<file path="src/rtl/amt_recovery_sequencer.sv">
// amt_recovery_sequencer: walks the AMT in COMMIT_WIDTH groups after a recovery, driving RMT lane write enables
module amt_recovery_sequencer #(
  parameter int SIZE_RMT     = 34,
  parameter int SIZE_RMT_LOG = 6,
  parameter int COMMIT_WIDTH = 4
) (
  input  logic                    clk,
  input  logic                    reset,
  input  logic                    recoverFlag_i,
  input  logic                    rmtReady_i,
  output logic [SIZE_RMT_LOG-1:0] rdBase_o,
  output logic [3:0]              rmtWe_o,
  output logic                    busy_o,
  output logic                    stallCommit_o,
  output logic                    done_o
);
  localparam logic [1:0] IDLE = 2'd0;
  localparam logic [1:0] WALK = 2'd1;
  localparam logic [1:0] DONE = 2'd2;
  localparam logic [SIZE_RMT_LOG:0] SIZE = (SIZE_RMT_LOG+1)'(SIZE_RMT);
  logic [1:0]              state;
  logic [SIZE_RMT_LOG-1:0] base;
  logic [SIZE_RMT_LOG:0]   next_base;
  logic                    walk;
  logic                    last;
  assign walk      = state == WALK;
  // one extra bit so base+COMMIT_WIDTH past the top entry cannot wrap before the compare
  assign next_base = {1'b0, base} + (SIZE_RMT_LOG+1)'(COMMIT_WIDTH);
  assign last      = next_base >= SIZE;
  always_ff @(posedge clk) begin
    if (reset) begin
      state <= IDLE;
      base  <= '0;
    end else begin
      state <= recoverFlag_i ? WALK : walk && rmtReady_i && last ? DONE : walk ? WALK : IDLE;
      base  <= recoverFlag_i ? '0 : walk && rmtReady_i ? (last ? '0 : next_base[SIZE_RMT_LOG-1:0]) : base;
    end
  end
  for (genvar g = 0; g < 4; g++) begin : g_lane
    assign rmtWe_o[g] = walk && rmtReady_i && (({1'b0, base} + (SIZE_RMT_LOG+1)'(g)) < SIZE);
  end
  assign rdBase_o      = base;
  assign busy_o        = walk || state == DONE;
  assign stallCommit_o = busy_o;
  assign done_o        = state == DONE;
endmodule
</file>
<file path="config.mk">
export PLATFORM = asap7
export DESIGN_NAME = amt_recovery_sequencer
export DESIGN_NICKNAME = d
export VERILOG_FILES = /design/src/rtl/amt_recovery_sequencer.sv
export SDC_FILE = /design/constraint.sdc
export NUM_CORES = 1
export LEC_CHECK = 0
export ABC_AREA = 1
export BUFFER_PORTS_ARGS = -buffer_cell BUFx2_ASAP7_75t_R
export CORE_AREA = 1.5 1.5 5.6 5.8
export CORNER = TC
export CTS_CLUSTER_DIAMETER = 50
export DETAILED_ROUTE_END_ITERATION = 12
export DIE_AREA = 0 0 7.1 7.3
export PLACE_DENSITY = 0.65
export SLEW_MARGIN = 0
export SYNTH_ARGS = -nofsm -noshare
export SYNTH_HDL_FRONTEND = slang
export SYNTH_SLANG_ARGS = --single-unit
</file>
<file path="constraint.sdc">
# times in ps, capacitances in fF
create_clock -name clk -period 175 [get_ports clk]
set_input_delay 8.75 -clock clk [delete_from_list [all_inputs] [get_ports clk]]
set_output_delay 8.75 -clock clk [all_outputs]
set_load 5 [all_outputs]
</file>
==> results of run 1 <==
[worst max path at each step]
stage / from / endpoint / slack (ps) / cells past startpoint
6_report: state[1] / stallCommit_o / -27 / 3
5_1_grt: state[1] / busy_o / -30 / 3
4_1_cts: state[1] / stallCommit_o / -26 / 3
3_5_place_dp: state[0] / rdBase_o[2] / -2 / 4
3_3_place_gp: state[0] / rdBase_o[2] / -0.6 / 4
2_1_floorplan: state[0] / rdBase_o[3] / -4 / 5
[sequential cells by signal, summed over array words and instances, names as in the netlist]
| register | flops |
|---|---|
| state | 2 |
| rdBase_o | 4 |
[layout make-up]
| cell class | instances | area [um2] |
|---|---|---|
| clock buffer | 4 | 0.292 |
| multi-input combinational | 30 | 3.69 |
| inverter | 10 | 0.539 |
| timing repair buffer | 29 | 3.13 |
| sequential | 6 | 1.76 |
| tap | 30 | 0.875 |
| fill | 99 | 6.02 |
| tie | 2 | 0.0875 |
[worst max-delay path, stage by stage, from the launching register on]
cell	delay [ps]
DFFHQNx2_ASAP7_75t_R	73
BUFx6f_ASAP7_75t_R	27
XOR2x2_ASAP7_75t_R	36
BUFx6f_ASAP7_75t_R	20
[routing by layer]
metal,up-vias,part of all wire
M1,207,-
M2,223,0.40
M3,23,0.44
M4,10,0.079
M5,0,0.071
M6,0,0
M7,-,0
[per-stage QoR]
| step | util | area, um2 | hold WS (ps) |
|---|---|---|---|
| finish | 0.633 | 10.4 | 11.1 |
| detailed placement | 0.500 | 8.21 | 23.2 |
| floorplan | - | 6.18 | 3.46 |
| global route | 0.633 | 10.4 | 11.2 |
| CTS | 0.618 | 10.1 | 8.39 |
| global placement | 0.500 | 8.21 | 22.3 |
[cells by family after synthesis]
kind of cell	share of synthesized area
simple gates	0.394
buf+inv	0.130
compound gates	0.126
flops	0.290
xor+xnor	0.0531
other cells	0.00725
[power groups by stage]
stage	sequential, uW	clock (uW)	combinational (uW)
2_1_floorplan	43.8	0	18.2
3_3_place_gp	43.8	0	23.9
3_5_place_dp	43.8	0	24.0
4_1_cts	42.5	39.3	31.9
5_1_grt	42.5	41.5	34.1
6_report	42.5	39.7	32.8
[cell usage in the layout (no fill, tap or decap), types with 2 or more instances in the layout]
| cell | n |
|---|---|
| NOR2x1_ASAP7_75t_R | 5 |
| NAND2x2_ASAP7_75t_R | 2 |
| BUFx2_ASAP7_75t_R | 11 |
| NAND2x1_ASAP7_75t_R | 3 |
| AND3x1_ASAP7_75t_R | 2 |
| BUFx3_ASAP7_75t_R | 10 |
| TIELOx1_ASAP7_75t_R | 2 |
| BUFx6f_ASAP7_75t_R | 12 |
| XOR2x2_ASAP7_75t_R | 2 |
| NOR2x2_ASAP7_75t_R | 3 |
| INVx1_ASAP7_75t_R | 6 |
| DFFHQNx1_ASAP7_75t_R | 5 |
| AO21x1_ASAP7_75t_R | 2 |
| INVx2_ASAP7_75t_R | 2 |
| NOR3x1_ASAP7_75t_R | 3 |
| AOI21x1_ASAP7_75t_R | 4 |
[timing repair]
item | CTS | global route
endpoints found under the setup margin | 7 | 16
gates resized for setup | 24 | 10
hold endpoints to repair | 1 | 0
hold buffers | 3 | 0
setup buffers | 8 | 1
pin swaps | 5 | 6
==> flow_results.org, run 1 <==
** Hold path
- Along the worst hold path, the cell count comes to 3.
- In this run the worst hold path is classified as in2reg.
- The worst hold path begins at rmtReady_i.
- Min-Delay Endpoint :: state[0]

** Logic synthesis
- Number of instances in the synthesized netlist :: 51
- For this run, the number of Yosys warnings is 1.
- Flops & latches, synth :: 6
- The most used flip-flop cell after synthesis is DFFHQNx1_ASAP7_75t_R.
- Counting flops with an async set or reset pin after synthesis yields a share of 0.
- Ranked by instance count, the synthesized netlist is headed by INVx1_ASAP7_75t_R, DFFHQNx1_ASAP7_75t_R, NOR2x1_ASAP7_75t_R.
- Post-synthesis area per instance :: 0.118 um2
- By instance count, the leading cell after synthesis is INVx1_ASAP7_75t_R.
- After synthesis, the netlist uses 17 different library cells.
- Proportion of synthesized chip area in sequential cells :: 0.290
- Main area contributors after synthesis :: DFFHQNx1_ASAP7_75t_R, NOR2x1_ASAP7_75t_R, NOR3x1_ASAP7_75t_R
- Share of the synthesized area in the top cell type :: 0.290
- Cell type with the highest aggregate area in the netlist :: DFFHQNx1_ASAP7_75t_R
- In this run the cell area of the synthesized design comes to 6.04 um2.

** STA
- Post-layout minimum cycle time :: 202 ps
- Worst Slack Setup Final :: -26.8 ps
- The worst pin sits at a relative slew slack of 0.840.
- Hold Fails Final Rpt :: 0
- Share of the cycle needed by the critical path after routing :: 1.15
- Setup violations remaining at the end of the flow were counted as 12.
- Setup repair after global routing could not meet its margin everywhere.
- The max-slew violation count is 0.
- Worst Tran Pin Value :: 51.2 ps
- Summed over all failing endpoints, the final setup total negative slack is -161 ps.
- Static timing analysis puts the maximum clock frequency at 4950 MHz.
- Final clock skew :: 3.29 ps

** Worst setup path
- The critical path in this run is classified as reg2out.
- The worst register-to-register path ends at rdBase_o[2].
- The startpoint identified for the worst register-to-register timing path is state[1].
- Worst setup EP type :: primary output
- Data on the critical path is required at its endpoint by 166 ps.
- Along the worst path, the maximum fanout reaches 3.
- Counting cells, the worst reg-to-reg path comes to 4.
- Critical path arrival :: 193 ps
- For flop-to-flop paths, the worst setup slack is -7 ps.
- Kind of start point of the critical path :: register

** Pwr
- Cell internal power dissipation :: 80.2 uW
- Post-layout power :: 115 uW
- Pwr Density :: 11100 nW/um2
- The share of total power dissipated in sequential elements is 0.370.
- The share of total power dissipated in combinational logic is 0.285.
- IR Drop Worst-Case VDD :: 0.00240 V
- Switching power :: 34.8 uW
- The analysis attributes to cell leakage a power of 0.0113 uW.
- Switch share :: 0.303
- Portion of total power attributed to the clock network :: 0.345

** Place
- The congestion estimate from routability-driven global placement came to 0.500.
- Total of buffers placed on input and output ports :: 14
- Placed Cells :: 97
- Setup slack at placement :: -2.40 ps
- Once detailed placement completed, the half-perimeter wirelength came to 93.3 um.

** Floorplanning
- Die outline area :: 51.8 um2
- Die Ht :: 7.30 um
- Overall die width :: 7.10 um
- Effective utilization at floorplan :: 0.368
- Core area :: 16.4 um2
- The initialized floorplan defines 15 standard-cell rows.
- Count of boundary I/O pins :: 17

** Final layout
- Count of placed standard cells in the final layout, fillers left out :: 111
- Fraction of layout instances using a drive strength above 1 :: 0.593
- Area added between synthesis and finish :: 72.0%
- Count of antenna diodes in the layout :: 0
- In the final design database the tool counted 86 nets.

** Status
- The flow ran to the end, but the final reports show violations.
- Failing checks :: setup timing

** CTS
- Clock Tree Root :: BUFx2_ASAP7_75t_R
- Clock-pin slew was measured on the worst setup and hold paths at 12 ps.
- Clk buf depth :: 2
- Maximum level of the CTS H-tree :: 1
- TritonCTS built the clock tree.
- Clock latency reported for the late side of the worst-skew pair :: 38 ps
- The number of clock buffers added by TritonCTS is 3.
- Sink Count :: 6

** Global route
- For this run, the total global-route usage over all layers was measured as 0.0330.
- GRT Residual Overflow :: 0
- Busiest layer in global routing :: M2
- The number of global-route vias before repair is 482.
- Wire length of the first global-routing pass :: 207 um
- In the global route stage, M3 resource usage came out at 0.0555.
- M4 capacity usage during global routing :: 0.0203
- M2 track utilization from global routing :: 0.0651
- Entering global routing, the biggest net connects 7 pins.

** Routing
- Detailed routing inserted a total of 463 vias.
- Summed over all layers, the routed wires come to 127 um.
- Routed length on M2 :: 51 um
- Via density :: 4.17
- DRT antenna net count :: 0
- Initial DRT Pass Iterations :: 2
- For this run, design rule violations remaining after detail routing come to 0.
- For this block, the initial DRC count from the detailed router was 8.
- Dividing the detail-routed wire length by the instance count gives 1.14 um.
- In the detailed route, the total length drawn on M4 is 10 um.
- M3 WL :: 56 um

** Run
- The tool flagged a number of max-cap violations equal to 0.
Note: power is estimated with default switching activity, not from simulation.
==> run 2, diff against run 1 <==
- PLACE_DENSITY: 0.65 -> unset
- clock period: 175 -> 240 ps (I/O delays scaled with it)
==> run 2 against run 1 <==
Net effect: the flow now finishes without violations; cell area fell by 22%; sequential power down 27%; power decreased by 39%; global-route usage shrank 0.57 points; clock skew is 1.6 ps lower; count of clock-buffer cells in the layout shrank 1; sequential share of layout area increased by 4.7 points; non-clock buffer count fell by 13; worst setup slack improved by 36 ps; cell count fell by 13%; combinational power is 50% lower; largest cell class unchanged; largest power group unchanged.
==> flow_results.org, run 2 (synthesis gave the netlist of run 1 again) <==
** Status
- The flow ran to the end, and the final reports show no timing, DRC or antenna violations.

** Place
- Routability congestion estimate from global placement :: 0.478 (-4.4%)
- Dpl hpwl :: 92.1 um (-1.3%)
- The count of buffers inserted at the top-level ports was 14 (unchanged).

** Final layout
- Area added between synthesis and finish :: 33.3%
- Count of antenna diodes in the layout :: 0 (unchanged)
- Leaving out fill and tap cells, the most frequent cell in the layout is BUFx2_ASAP7_75t_R.
- In the layout the commonest cells are BUFx2_ASAP7_75t_R, INVx1_ASAP7_75t_R, NOR2x1_ASAP7_75t_R, DFFHQNx1_ASAP7_75t_R, NAND2x1_ASAP7_75t_R.
- Flip-flop count of the largest register, all copies and words added :: 4 (unchanged)
- Fraction of layout instances using a drive strength above 1 :: 0.418 (-0.175)
- Final nets :: 73 (-15%)

** Global route
- GRT Residual Overflow :: 0 (unchanged)
- Total global routing track utilization :: 0.0273 (-0.00566)
- Number of global-route vias before repair :: 434 (-10%)
- The wire length of the first global-routing pass is 176 um (-15%).
- Maximum number of pins on one net before global-route repair :: 8 (+1)

** STA
- Worst Tran Pin Value :: 66.1 ps (+14.9 ps)
- The worst setup skew after layout came to 1.66 ps (-1.63 ps).
- Setup TNS after final layout :: 0 ps (+161 ps)
- Hold Fails Final Rpt :: 0 (unchanged)
- Timing would allow up to 4340 MHz.
- Number of endpoints failing setup at the final stage :: 0 (-12)
- The max-slew violation count was 0 (unchanged).
- Setup repair after global routing missed its margin :: false
- Of the available clock period, the critical path in the final layout requires 0.960.
- Remaining max-slew budget at the tightest pin :: 0.794 (-0.0465)
- Post-layout minimum cycle time :: 230 ps

** Floorplanning
- The width of the chip is 7.10 um (unchanged).
- The floorplan row count came to 15 (unchanged).
- Die Ht :: 7.30 um (unchanged)
- The boundary pin count came to 17 (unchanged).
- The area of the die came to 51.8 um2 (unchanged).
- Effective utilization at floorplan :: 0.368 (unchanged)
- The core region area came to 16.4 um2 (unchanged).

** Routing
- Via density :: 4.33 (+3.8%)
- DRT antenna net count :: 0 (unchanged)
- The final routed wirelength across all metal layers was 103 um (-19%).
- Initial DRT Pass Iterations :: 2 (unchanged)
- Final routed DRC violation total :: 0 (unchanged)
- The detail-routed net length per standard cell is 1.06 um (-7.2%).
- The number of vias in the routed layout is 420 (-9.3%).
- Violation count after the first detailed-routing iteration :: 6 (-2)

** CTS
- The number of clock sinks seen by CTS was 6 (unchanged).
- Total CTS buffers :: 3 (unchanged)
- Post-CTS setup buffer count :: 0 (-8)
- Clock Tree Root :: BUFx2_ASAP7_75t_R
- Clk buf depth :: 2 (unchanged)
- Maximum level of the CTS H-tree :: 1 (unchanged)
- The post-cts resize count was 0 (-100%).
- The insertion delay to the later sink of the worst-skew pair came to 35 ps (-2 ps).
- The hold buffer count at CTS was 2 (-1).
- The clock input transition at the sequential cells of the worst setup and hold paths came to 12 ps (about the same).
- Clock tree from TritonCTS :: built

** Pwr
- The fraction of power spent switching nets came to 0.307 (+0.00463).
- The power per unit of standard cell area was 8750 nW/um2 (-21%).
- IR Drop Worst-Case VDD :: 0.00207 V (-14%)
- Part of the power in registers :: 0.443 (+0.073)
- Switching power :: 21.7 uW (-38%)
- The total power of the final layout was 70.4 uW (-39%).
- Cell internal power dissipation :: 48.8 uW (-39%)
- The clock network fraction of design power was 0.325 (-0.020).
- Fraction of power consumed by combinational cells :: 0.232 (-0.053)
- Standby leakage power :: 0.00621 uW (-45%)

** Worst setup path
- The worst setup path is launched from a register.
- The required time at the worst-slack endpoint is 228 ps (+62 ps).
- The maximum fanout along the worst path was 5 (+2).
- The reg-to-reg setup timing slack came to 58 ps (+65 ps).
- Worst reg2reg endpoint :: rdBase_o[2]
- Worst setup EP type :: primary output
- Number of cells on the worst reg-to-reg path :: 3 (-1)
- The critical path data arrival time is 218 ps (+25 ps).
- The critical path is of the reg2out type.
- Launch instance of the worst register-to-register path :: state[1]

** Hold path
- The worst hold path belongs to the class in2reg.
- In this run the most critical hold path is launched from recoverFlag_i.
- Min-Delay Endpoint :: state[1]
- Cells on Worst Hold Path :: 3 (unchanged)

** Run
- The max-cap check violation count came to 0 (unchanged).
==> run 2: worst max-delay path by stage <==
stage / from / endpoint / depth (start not counted)
floorplan: state[1] / rmtWe_o[1] / 4
global placement: state[1] / rmtWe_o[0] / 4
detailed placement: state[1] / rmtWe_o[0] / 4
CTS: state[1] / rmtWe_o[0] / 4
global route: state[1] / rmtWe_o[1] / 4
finish: state[1] / rmtWe_o[0] / 4
==> run 2: worst max-delay path: stages (launching register included) <==
cell	delay [ps]
DFFHQNx1_ASAP7_75t_R	75
INVx1_ASAP7_75t_R	23
NOR3x1_ASAP7_75t_R	25
AND2x2_ASAP7_75t_R	32
BUFx2_ASAP7_75t_R	27
==> run 2: routing by layer <==
| metal | share of wire | global-route usage | wire (um) | up-vias |
|---|---|---|---|---|
| M7 | 0 | 0 | 0 | - |
| M6 | 0 | 0 | 0 | 0 |
| M5 | 0.13 | 0.0288 | 13 | 0 |
| M4 | 0.058 | 0.0105 | 6 | 13 |
| M3 | 0.38 | 0.0448 | 39 | 20 |
| M2 | 0.42 | 0.0525 | 43 | 207 |
| M1 | - | - | - | 180 |
==> run 2: per-stage QoR <==
| step | setup slack [ps] | cell area [um2] | cells | hold slack [ps] | util |
|---|---|---|---|---|---|
| 3_3_place_gp | 49.9 | 7.68 | 92 | 25.6 | 0.468 |
| 5_1_grt | 0.518 | 8.05 | 97 | 13.0 | 0.491 |
| 3_5_place_dp | 47.1 | 7.68 | 92 | 25.9 | 0.468 |
| 6_report | 9.61 | 8.05 | 97 | 13.0 | 0.491 |
| 4_1_cts | 7.41 | 8.05 | 97 | 12.6 | 0.491 |
| 2_1_floorplan | 40.7 | 6.08 | 52 | 6.71 | - |
==> run 2: area by class of cell <==
| class | instances | area [um2] |
|---|---|---|
| Fill cell | 109 | 8.35 |
| Multi-Input combinational cell | 30 | 3.46 |
| Sequential cell | 6 | 1.75 |
| Timing Repair Buffer | 16 | 1.17 |
| Tap cell | 30 | 0.875 |
| Inverter | 10 | 0.496 |
| Clock buffer | 3 | 0.219 |
| Tie cell | 2 | 0.0875 |
==> run 2: power groups by stage <==
stage / Combinational, uW / Clock [uW] / Sequential, uW
finish: 16.3 / 22.9 / 31.2
detailed placement: 15.8 / 0 / 32.0
floorplan: 12.9 / 0 / 31.9
global route: 17.1 / 24.4 / 31.2
CTS: 16.5 / 23.1 / 31.2
global placement: 15.8 / 0 / 32.0
==> run 3, diff against run 2 <==
--- a/config.mk
+++ b/config.mk
@@ -12,2 +12,3 @@
 export CTS_CLUSTER_DIAMETER = 50
+export CTS_CLUSTER_SIZE = 24
 export DETAILED_ROUTE_END_ITERATION = 12
==> constraint.sdc (replaced) <==
# times in ps, capacitances in fF
create_clock -name clk -period 240 [get_ports clk]
set_input_delay 36 -clock clk [delete_from_list [all_inputs] [get_ports clk]]
set_output_delay 36 -clock clk [all_outputs]
set_load 5 [all_outputs]
==> run 3 against run 2 <==
Net effect: die area unchanged; sequential power about the same; power is 0.71% higher; clock power increased by 2%; fmax is 0.29% higher; hold slack worse by 2.4 ps; combinational power about the same; cell count rose by 3.1%; highest routed layer unchanged.
==> flow_results.org, run 3 (synthesis gave the netlist of run 1 again) <==
** Place
- Routability congestion estimate from global placement :: 0.488 (+2.0%)
- The count of buffers inserted at the top-level ports was 14 (unchanged).
- The half-perimeter wire length after placement came to 89.1 um (-3.3%).
- The cell area after placement was 7.77 um2 (+1.1%).

** Run
- Max-Cap Viols :: 0 (unchanged)

** STA
- The slew of the pin with the lowest slew margin was 55.1 ps (-11.0 ps).
- Hold Fails Final Rpt :: 0 (unchanged)
- Post-layout minimum cycle time :: 230 ps (-0.672 ps)
- Setup repair after global routing left no endpoint under its margin.
- The final sum of negative setup slack was 0 ps (unchanged).
- The worst hold-check slack came to 10.6 ps (-2.43 ps).
- Final clock skew :: 1.69 ps (+0.0255 ps)
- Number of endpoints failing setup at the final stage :: 0 (unchanged)
- The max-slew violation count was 0 (unchanged).
- Remaining max-slew budget at the tightest pin :: 0.828 (+0.0343)
- Share of the cycle needed by the critical path after routing :: 0.957 (-0.00280)
- FMAX :: 4350 MHz (+0.29%)

** Global route
- Wire length of the first global-routing pass :: 170 um (-3.4%)
- The largest net degree at the start of global routing was 7 (-1).
- The remaining global-route overflow came to 0 (unchanged).
- Total global routing track utilization :: 0.0273 (unchanged)
- Number of global-route vias before repair :: 413 (-4.8%)

** CTS
- Clk buf depth :: 2 (unchanged)
- Clock tree from TritonCTS :: built
- The insertion delay to the later sink of the worst-skew pair is 36 ps (about the same).
- Clock Tree Root :: BUFx2_ASAP7_75t_R
- The clock input transition at the sequential cells of the worst setup and hold paths is 13 ps (about the same).
- The number of buffers added by the clock tree synthesis step came to 3 (unchanged).
- Sink Count :: 6 (unchanged)
- Post-CTS Hold Buffers :: 0 (-2)
- Maximum level of the CTS H-tree :: 1 (unchanged)

** Routing
- Final routed DRC violation total :: 0 (unchanged)
- The number of vias in the routed layout came to 419 (-0.24%).
- M3 WL :: 42 um (+7.7%)
- The final routed wirelength across all metal layers is 107 um (+3.9%).
- Total M4 wirelength after detailed routing :: 9 um (+50%)
- DRT antenna net count :: 0 (unchanged)
- The number of violations reported at the end of detailed-routing iteration 0 came to 6 (unchanged).
- Routed length on M2 :: 42 um (-2.3%)
- Initial DRT Pass Iterations :: 2 (unchanged)
- The detail-routed net length per standard cell is 1.07 um (+0.77%).
- The average vias per placed instance came to 4.19 (-3.2%).

** Hold path
- The worst hold path belongs to the class in2reg.

** Final layout
- In the layout the commonest cells are BUFx2_ASAP7_75t_R, INVx1_ASAP7_75t_R, NOR2x1_ASAP7_75t_R.
- The total non-filler cell area in the finished layout came to 8.35 um2 (+3.8%).
- The number of nets in the final layout is 76 (+4.1%).
- Leading cell type in the layout, fill and taps excluded :: BUFx2_ASAP7_75t_R
- Area added between synthesis and finish :: 38.4%
- Fraction of layout instances using a drive strength above 1 :: 0.457 (+0.0392)
- Count of antenna diodes in the layout :: 0 (unchanged)
- Flip-flop count of the largest register, all copies and words added :: 4 (unchanged)

** Floorplanning
- Die Ht :: 7.30 um (unchanged)
- The core region area came to 16.4 um2 (unchanged).
- Count of boundary I/O pins :: 17 (unchanged)
- Die outline area :: 51.8 um2 (unchanged)
- The floorplan row count was 15 (unchanged).
- Overall die width :: 7.10 um (unchanged)
- Effective utilization at floorplan :: 0.368 (unchanged)

** Pwr
- Standby leakage power :: 0.00705 uW (+13%)
- Post-layout power :: 70.9 uW (+0.71%)
- The worst IR drop on VDD came to 0.00189 V (-8.7%).
- Pwr Density :: 8490 nW/um2 (-3.0%)

** Worst setup path
- Required @ worst endpoint :: 204 ps (-24 ps)
- By startpoint and endpoint, the worst setup path is classified as reg2out.
- STA classifies the critical path startpoint as a register.
- The maximum fanout along the worst path was 3 (-2).
- The critical path data arrival time is 194 ps (-25 ps).
- The worst setup path is captured at a primary output.

** Status
- Status :: finished clean
[run 3: changes by cell type in the layout (fill, tap and decap cells not counted)]
| cell | delta |
|---|---|
| BUFx2_ASAP7_75t_R | -2 |
| DFFHQNx2_ASAP7_75t_R | +1 |
| BUFx3_ASAP7_75t_R | +5 |
| DFFHQNx1_ASAP7_75t_R | -1 |
[run 3: path summary, 6_finish.rpt]
path,startpoint,endpoint,slack (ps),depth (start not counted)
max reg2reg,state[0],rdBase_o[2],45,5
min reg2reg,rdBase_o[4],rdBase_o[4],78,2
min,reset,state[0],11,2
max,rdBase_o[2],rmtWe_o[1],10,4
[run 3: layer usage]
| layer | global-route usage | part of all wire |
|---|---|---|
| M2 | 0.0525 | 0.39 |
| M3 | 0.0435 | 0.39 |
| M7 | 0 | 0 |
| M4 | 0.0146 | 0.084 |
| M6 | 0 | 0 |
| M5 | 0.0263 | 0.12 |
[run 3: worst max-delay path, cell delays in order (launching register included)]
cell	delay [ps]
DFFHQNx1_ASAP7_75t_R	58
AND2x2_ASAP7_75t_R	30
AO21x1_ASAP7_75t_R	21
AND2x2_ASAP7_75t_R	20
BUFx2_ASAP7_75t_R	27
[run 3: final cells by class]
cell class / instances / area (um2)
Tap cell: 30 / 0.875
Timing Repair Buffer: 19 / 1.46
Inverter: 10 / 0.496
Sequential cell: 6 / 1.76
Clock buffer: 3 / 0.219
Multi-Input combinational cell: 30 / 3.46
Fill cell: 106 / 8.05
Tie cell: 2 / 0.0875
[run 3: power by group]
group	leakage, uW	internal [uW]	total [uW]	switching [uW]
Combinational	0.00546	5.83	16.5	10.6
Clock	0.000205	12.7	23.3	10.6
Sequential	0.00138	30.4	31.2	0.819
[run 3: repair_timing]
action	in CTS	in global routing
pin swaps	1	0
setup buffers	3	1
endpoints found under the hold margin	0	0
endpoints found under the setup margin	4	2
gates resized for setup	1	0
[run 3: per-stage QoR]
step                       util  cells  setup slack (ps)
after floorplan               -     52              16.7
after global placement    0.474     93              36.7
after detailed placement  0.474     93              35.8
after CTS                 0.504     99              3.09
after global routing      0.509    100              3.63
final                     0.509    100              10.3
